<file path="src/rtl/ln_if.sv">
// Operand/result handshake bundle for the ln block.
// The master issues operands and accepts results; the slave is the ln datapath.
interface ln_if;
  logic       in_valid;
  logic       in_ready;
  logic [8:0] in_data;
  logic       out_valid;
  logic       out_ready;
  logic [7:0] out_data;
  logic       out_zero;

  modport master (
    output in_valid, in_data, out_ready,
    input  in_ready, out_valid, out_data, out_zero
  );

  modport slave (
    input  in_valid, in_data, out_ready,
    output in_ready, out_valid, out_data, out_zero
  );
endinterface

</file>
<file path="src/rtl/ln.sv">
// Natural log of an unsigned UQ3.6 operand to signed Q1.6, one operation in flight.
// Define LN_FAST_NORM_EN for single-cycle normalization (priority encoder) instead of bit-serial.
module ln #(
  parameter int LN2_Q16 = 45426,
  parameter int C2_COEF = 79
) (
  input  logic clk,
  input  logic rst,
  ln_if.slave  bus
);

  typedef enum logic [2:0] {IDLE, NORM, SQ, SCALE, OUT} state_t;

  state_t             state;
  logic [8:0]         m;
  logic signed [3:0]  k;
  logic [15:0]        s2;
  logic [7:0]         out_data_q;
  logic               out_zero_q;
  logic               out_valid_q;

  logic [7:0]         f;
  logic [15:0]        mul_a;
  logic [7:0]         mul_b;
  logic [23:0]        prod;
  logic [16:0]        lm;
  logic signed [19:0] k_term;
  logic signed [19:0] r;
  logic signed [19:0] y;
  logic [7:0]         sat;

  assign f = m[7:0];

  // One shared 16x8 multiplier: F*F while squaring, S2*C2 while scaling.
  // NOTE: every always_comb output gets a default first so no path can infer a latch.
  always_comb begin
    mul_a = {8'd0, f};
    mul_b = f;
    if (state == SCALE) begin
      mul_a = s2;
      mul_b = 8'(C2_COEF);
    end
  end

  assign prod = {8'd0, mul_a} * {16'd0, mul_b};

  // ln(1+F/256) in Q0.16 via the quadratic approximation.
  assign lm = {1'b0, f, 8'd0} - {1'b0, prod[23:8]};

  // K only spans -6..+2, so K*ln2 is a mux of elaboration-time constants.
  always_comb begin
    k_term = '0;
    case (k)
      -4'sd6: k_term = 20'(-6 * LN2_Q16);
      -4'sd5: k_term = 20'(-5 * LN2_Q16);
      -4'sd4: k_term = 20'(-4 * LN2_Q16);
      -4'sd3: k_term = 20'(-3 * LN2_Q16);
      -4'sd2: k_term = 20'(-2 * LN2_Q16);
      -4'sd1: k_term = 20'(-1 * LN2_Q16);
      4'sd1:  k_term = 20'(LN2_Q16);
      4'sd2:  k_term = 20'(2 * LN2_Q16);
      default: k_term = '0;
    endcase
  end

  assign r = k_term + $signed({3'b000, lm});
  assign y = (r + 20'sd512) >>> 10;

  always_comb begin
    sat = y[7:0];
    if (y > 20'sd127)       sat = 8'h7f;
    else if (y < -20'sd128) sat = 8'h80;
  end

`ifdef LN_FAST_NORM_EN
  logic [3:0] lead_shift;

  // Highest set bit wins because the scan runs upward.
  always_comb begin
    lead_shift = 4'd8;
    for (int i = 0; i <= 8; i++) begin
      if (m[i]) lead_shift = 4'(8 - i);
    end
  end
`endif

  // NOTE: sequential state uses non-blocking assignments so every register samples pre-edge values.
  always_ff @(posedge clk) begin
    if (rst) begin
      state       <= IDLE;
      m           <= '0;
      k           <= '0;
      s2          <= '0;
      out_data_q  <= '0;
      out_zero_q  <= 1'b0;
      out_valid_q <= 1'b0;
    end else begin
      case (state)
        IDLE: begin
          if (bus.in_valid) begin
            m <= bus.in_data;
            k <= 4'sd2;
            if (bus.in_data == 9'd0) begin
              out_data_q <= 8'h80;
              out_zero_q <= 1'b1;
              state      <= OUT;
            end else begin
              state <= NORM;
            end
          end
        end
        NORM: begin
`ifdef LN_FAST_NORM_EN
          m     <= m << lead_shift;
          k     <= 4'(k - $signed({1'b0, lead_shift}));
          state <= SQ;
`else
          if (m[8]) begin
            state <= SQ;
          end else begin
            m <= m << 1;
            k <= k - 4'sd1;
          end
`endif
        end
        SQ: begin
          s2    <= prod[15:0];
          state <= SCALE;
        end
        SCALE: begin
          out_data_q  <= sat;
          out_zero_q  <= 1'b0;
          out_valid_q <= 1'b1;
          state       <= OUT;
        end
        OUT: begin
          // Zero operands arrive here without out_valid; raise it one cycle after accept.
          if (!out_valid_q) begin
            out_valid_q <= 1'b1;
          end else if (bus.out_ready) begin
            out_valid_q <= 1'b0;
            state       <= IDLE;
          end
        end
        default: state <= IDLE;
      endcase
    end
  end

  assign bus.in_ready  = (state == IDLE);
  assign bus.out_valid = out_valid_q;
  assign bus.out_data  = out_data_q;
  assign bus.out_zero  = out_zero_q;

endmodule

</file>
<file path="src/flat_wrapper.sv">
// flat-port wrapper written by rule: the top's interface ports become plain ports
module ln_flat 
#(
  parameter int LN2_Q16 = 45426,
  parameter int C2_COEF = 79
)
  (clk, rst, bus_in_valid, bus_in_data, bus_out_ready, bus_in_ready, bus_out_valid, bus_out_data, bus_out_zero);
  ln_if bus_i ();
  input  logic clk;
  input  logic rst;
  input wire logic [$bits(bus_i.in_valid)-1:0] bus_in_valid;
  input wire logic [$bits(bus_i.in_data)-1:0] bus_in_data;
  input wire logic [$bits(bus_i.out_ready)-1:0] bus_out_ready;
  output wire logic [$bits(bus_i.in_ready)-1:0] bus_in_ready;
  output wire logic [$bits(bus_i.out_valid)-1:0] bus_out_valid;
  output wire logic [$bits(bus_i.out_data)-1:0] bus_out_data;
  output wire logic [$bits(bus_i.out_zero)-1:0] bus_out_zero;
  assign bus_i.in_valid = bus_in_valid;
  assign bus_i.in_data = bus_in_data;
  assign bus_i.out_ready = bus_out_ready;
  assign bus_in_ready = bus_i.in_ready;
  assign bus_out_valid = bus_i.out_valid;
  assign bus_out_data = bus_i.out_data;
  assign bus_out_zero = bus_i.out_zero;
  ln #(.LN2_Q16(LN2_Q16), .C2_COEF(C2_COEF)) u_core (.clk(clk), .rst(rst), .bus(bus_i));
endmodule
</file>
<file path="config.mk">
export PLATFORM = ihp-sg13g2
export DESIGN_NAME = ln_flat
export DESIGN_NICKNAME = d
export VERILOG_FILES = /design/src/rtl/ln_if.sv /design/src/rtl/ln.sv /design/src/flat_wrapper.sv
export SDC_FILE = /design/constraint.sdc
export NUM_CORES = 1
export LEC_CHECK = 0
export BUFFER_PORTS_ARGS = -buffer_cell sg13g2_buf_4
export CAP_MARGIN = 20
export CORE_ASPECT_RATIO = 1.1
export CORE_MARGIN = 25
export CORE_UTILIZATION = 45
export DETAILED_ROUTE_END_ITERATION = 10
export GPL_TIMING_DRIVEN = 1
export SLEW_MARGIN = 20
export SYNTH_ARGS = -nofsm -noshare
export SYNTH_HDL_FRONTEND = slang
export SYNTH_SLANG_ARGS = --single-unit
</file>
<file path="constraint.sdc">
create_clock -name clk -period 5.2 [get_ports clk]
set_clock_uncertainty 0.05 [all_clocks]
set_input_delay 0.26 -clock clk [delete_from_list [all_inputs] [get_ports clk]]
set_output_delay 0.26 -clock clk [all_outputs]
set_load 0.01 [all_outputs]
</file>
* Yosys cells after proc, flatten, opt, wreduce, memory -nomap -nowiden
Memories as Yosys holds them, arrays and structs flattened. A register that Yosys moved wholly into a read port is not among the register bits. Index checks and enable logic that the tools add are counted.
Operators by class: $add $sub $neg 4, multiply operators 1, divide/modulo/power cells 0, order comparisons 2, equality and inequality tests 10, shift operators 0, multiplexer cells 27, bitwise gates (word level) 0, reduce and logical (&&, ||, !) cells 9
Operator list (number):
- $mux W8 | 5
- $mul A16 B8 Y24 | 1
- $add A20 B11 Y20 const B | 1
- $add A20 B18 Y20 | 1
- $mux W9 | 2
- $pmux W9 S2 | 1
- $sub A16 B16 Y17 | 1
- $mux W16 | 1
- $mux W4 | 4
- $pmux W8 S2 | 1
- $mux W3 | 5
- $pmux W3 S5 | 1
- $gt A10 B8 Y1 const B | 1
- $lt A10 B8 Y1 const B | 1
- $logic_not A9 Y1 | 1
- $pmux W4 S2 | 1
- $eq A3 B2 Y1 const B | 2
- $ne A2 B1 Y1 const B | 3
- $ne A2 B2 Y1 const B | 3
- $reduce_and A3 Y1 | 2
- $reduce_bool A2 Y1 | 3
- $mux W1 | 4
- $pmux W1 S2 | 2
- $reduce_and A4 Y1 | 1
- other kinds (5) | 5
Storage, ports and cells: flip-flop bits (word level) 42, bits in latches 0, memory bits (writable) 0, bits in read-only memories 304, input port bits 13, word-level logic and storage cells 62, memories kept 1
Memories:
- (name not given) | words 16, width 19, read ports 1, clocked after Yosys merged registers in 1, wr ports 0, RTL line ln.sv:53 | case (k)

* Logic depth before layout (Yosys ltp)
depth in word-level cells 10, mapped depth 40, gate-level depth less buffers 29

* Worst setup path after synthesis
Ideal clock, no wire load.
path kind flip-flop to flip-flop, from register u_core.state[1], to register u_core.out_data_q[6] (netlist: u_core.bus.out_data[6]), arrival 4633 ps, slack 380 ps, cell stages (with the launch flop) 38, buffers on the path 8, cell sequence dfrbpq_1 buf_8 and2_1 buf_4 nand4_1 o21ai_1 buf_4 xor2_1 mux2_2 a221oi_1 nand3_1 a221oi_1 or3_1 buf_2 nand4_1 and4_1 a221oi_1 buf_2 [2 not listed] and2_2 nand3_1 and4_2 nor2b_2 xnor2_1 nor2_2 a221oi_1 nand3_1 buf_4 o21ai_1 o21ai_1 a21o_2 and2_1 buf_8 nand2_2 mux2_1 a21o_1 a221oi_1
Between the ends: cells in the longest elaborated chain, start to end 10
Ends and longest elaborated chain:
- start: declaration | RTL line ln.sv:14 | state_t state;
- start signal: assignment | RTL line ln.sv:90 | state <= IDLE;
- start signal: assignment | RTL line ln.sv:106 | state <= OUT;
- start signal: assignment | RTL line ln.sv:108 | state <= NORM;
- $eq A3 B2 Y1 | RTL line ln.sv:39, ln.sv:98
- $mux W16 or $mux W8 (tied branches) | RTL line ln.sv:39 | if (state == SCALE) begin
- $mul A16 B8 Y24 | RTL line ln.sv:45 | assign prod = {8'd0, mul_a} * {16'd0, mul_b};
- $sub A16 B16 Y17 | RTL line ln.sv:48 | assign lm = {1'b0, f, 8'd0} - {1'b0, prod[23:8]};
- $add A20 B18 Y20 | RTL line ln.sv:66 | assign r = k_term + $signed({3'b000, lm});
- $add A20 B11 Y20 | RTL line ln.sv:67 | assign y = (r + 20'sd512) >>> 10;
- $lt A10 B8 Y1 | RTL line ln.sv:72 | else if (y < -20'sd128) sat = 8'h80;
- $mux W8 | RTL line ln.sv:72
- $mux W8 | RTL line ln.sv:71 | if (y > 20'sd127) sat = 8'h7f;
- $pmux W8 S2 | RTL line ln.sv:98 | case (state)
- end signal: assignment | RTL line ln.sv:131 | out_data_q <= sat;
- end: declaration | RTL line ln.sv:18 | logic [7:0] out_data_q;
Parallel ways exist; a longest one is shown, timed or not. A chain may end at the register's enable or synchronous reset.

* Worst setup path in the final report
from register u_core.state[0], to register u_core.out_data_q[4] (netlist: u_core.bus.out_data[4])
Same word-level chain as after synthesis.

==> impl_metrics.py <==
metrics = {
    "floorplan": {
        "rows": 52,
        "dieArea_um2": 57800,
        "core_area_um2": 35600,
        "initial_core_util": 0.458,
        "ioPinCount": 24,
        "n_tap_cell": 0,
        "die_w_um": 231,
        "die_height_um": 250,
    },
    "timing": {
        "setup_violations": 0,
        "fin_crit_ps": 5020,
        "fmax_ghz": 0.199,
        "rsz0062_at_grt": "true",
        "tightest_slew_ps": 438,
        "hold_slack_ps": 194,
        "drv_slew": 0,
        "hold_violations": 0,
        "drv_fanout": 0,
        "maxSlewHeadroom": 0.826,
        "min_period_over_period": 0.965,
    },
    "routing": {
        "wirelength_um": 35600,
        "wire_per_inst_um": 23.0,
        "vias": 9856,
        "drtAntennaViolNets": 0,
        "drt_iter0_markers": 522,
        "drtPass1Iterations": 5,
        "vias_per_cell": 6.36,
        "remaining_drc_errors": 0,
    },
    "layout": {
        "final_cell_mix": "163 x buf_1, 154 x nand2_1, 123 x xnor2_1",
        "syn2layout_area_growth_pct": 8.56,
        "drive_above_1_share": 0.0872,
        "finish.utilization": 0.497,
        "mostFrequentLayoutCell": "buf_1",
        "final_nets": 1564,
        "antennaDiodeCount": 0,
    },
    "logic_synthesis": {
        "synth_seq_area_share": 0.168,
        "synth-seq-cells": 56,
        "ys.flop_type": "dfrbpq_1",
        "synth_cells": 1383,
        "yosysWarningCount": 1,
        "syn_avg_cell_area_um2": 11.8,
        "synth_area_um2": 16300,
        "yosysUniqueCellTypes": 42,
    },
    "setup_path": {
        "crit_path_max_fanout": 8,
        "worstSetupPathType": "flip-flop to flip-flop",
        "rr_worst_depth": 40,
        "critical_path_required_ps": 5210,
        "endpoint_kind": "flip-flop",
        "r2r_setup_slack_ps": 180,
        "r2r-start": "u_core.state[0]",
        "timing.rr.end": "u_core.bus.out_data[4]",
        "slowest_stage": "xor2_1",
        "cpMostUsedCell": "buf_2",
        "arrival_ps": 5020,
        "max_stage_delay_ps": 210,
        "startpoint_type": "flip-flop",
    },
    "placed_design": {
        "dp_hpwl_um": 29000,
        "port_buffers": 23,
        "gp_congestion": 0.494,
    },
    "clock_tree": {
        "ctsHoldBuffers": 0,
        "path_clk_slew_ps": 30,
        "htreeDepth": 3,
        "cts_tree": "built",
        "tritoncts.num_buffers": 9,
        "cts.path.max_buffers": 2,
        "cts_root_buffer": "buf_8",
        "clk_latency_ps": 180,
        "clock_sinks": 56,
    },
    "power": {
        "power.leakage_uw": 1.18,
        "peakVddDrop_mv": 1.25,
        "powerDensity_nw_per_um2": 81.0,
    },
    "global_routing": {
        "grt_usage": 0.0792,
        "grt_pass1_vias": 9315,
        "grt-ovfl-total": 0,
        "grt_max_degree": 9,
        "grt_pass1_wl_um": 56200,
        "antenna_found_initial": 0,
    },
    "outcome": {
        "outcome": "completed",
    },
    "hold_path": {
        "hold_path_class": "input pin to flip-flop",
        "hold_depth": 2,
        "hold_end": "u_core.m[0]",
        "min_from": "rst",
    },
    "flow_run": {
        "maxCapViolCount": 0,
    },
}
[cells in the mapped netlist (6+ instances only)]
library cell	number	area, µm²
xnor2_1	123	1790
and2_1	52	472
nand4_1	30	327
and3_1	17	216
or2_1	25	227
nand2b_1	30	272
nor4_1	12	131
buf_2	28	254
a22oi_1	35	380
a21oi_2	12	174
nor2b_1	17	154
nand3_1	58	526
buf_8	12	283
o21ai_1	122	1110
or3_1	12	152
nand2_1	156	1130
and4_1	10	145
nor2_2	6	65.3
a21oi_1	126	1140
nor2_1	98	711
buf_1	60	435
nor3_1	50	454
nand3b_1	11	140
a221oi_1	32	464
buf_4	23	334
a21o_1	47	597
mux2_1	23	417
inv_1	42	229
dfrbpq_1	56	2740
xor2_1	33	479
[per-stage QoR]
step	power (µW)	instances	TNS (ps)	area [µm²]	setup slack, ps
floorplan	1050	1438	0	16700	380
detailed placement	1150	1484	-18.1	16900	-18.1
global route	1510	1549	-1840	17700	-274
finish	1430	1549	0	17700	183
CTS	1390	1495	0	17100	12.7
global placement	1150	1484	0	16900	109
[state kept, by name, indices dropped and copies added, names as in the netlist]
signal / flops
u_core.k_term: 14
u_core.state: 3
u_core.k: 4
u_core.m: 9
u_core.bus.out_zero: 1
u_core.bus.out_valid: 1
u_core.bus.out_data: 8
u_core.s2: 16
[critical path, delay by kind of cell (launching register included)]
family | cells | cell delay (ps)
AO/OA/AOI/OAI | 11 | 1370
AND/OR/NAND/NOR | 13 | 1350
buffers and inverters | 11 | 1270
XOR/XNOR | 5 | 660
flip-flops | 1 | 200
[worst max path at each step]
stage / endpoint / slack [ps] / start
floorplan: u_core.bus.out_data[6] / 380 / u_core.state[1]
global placement: u_core.bus.out_data[3] / 110 / u_core.state[0]
detailed placement: u_core.bus.out_data[6] / -20 / u_core.state[0]
CTS: u_core.bus.out_data[6] / 10 / u_core.state[0]
global route: u_core.bus.out_data[7] / -270 / u_core.state[2]
finish: u_core.bus.out_data[4] / 180 / u_core.state[0]
[cells by family after synthesis]
group,synth area share
AOI/OAI and AO/OA,0.238
xor gates and xnor gates,0.139
DFF,0.168
other,0.000445
muxes,0.0281
and+or+nand+nor,0.331
buffers and inverters,0.0951
[where the power goes]
| part | internal [µW] | switching [µW] |
|---|---|---|
| Sequential | 618 | 22.3 |
| Combinational | 237 | 325 |
| Clock | 127 | 103 |
[per-layer routing]
metal / wire length [µm] / share of wire / track usage / vias to the layer above
Metal4: 1140 / 0.032 / 0 / 0
Metal5: 0 / 0 / 0 / -
Metal2: 19300 / 0.54 / 0.205 / 4512
Metal1: - / - / - / 5122
Metal3: 15100 / 0.43 / 0.121 / 222
[final cells by class]
type,instances,area (µm²)
clock buffer,9,212
fill,2225,17900
inverter,44,245
multi-input combinational,1159,12100
sequential,56,2750
tie,56,406
timing repair buffer,225,1950
[timing repair]
| item | CTS | global route |
|---|---|---|
| gates resized for setup | 0 | 44 |
| endpoints found under the setup margin | 4 | 8 |
| pin swaps | 2 | 53 |
| setup buffers | 2 | 54 |
Power figures use the tool's default switching activity.
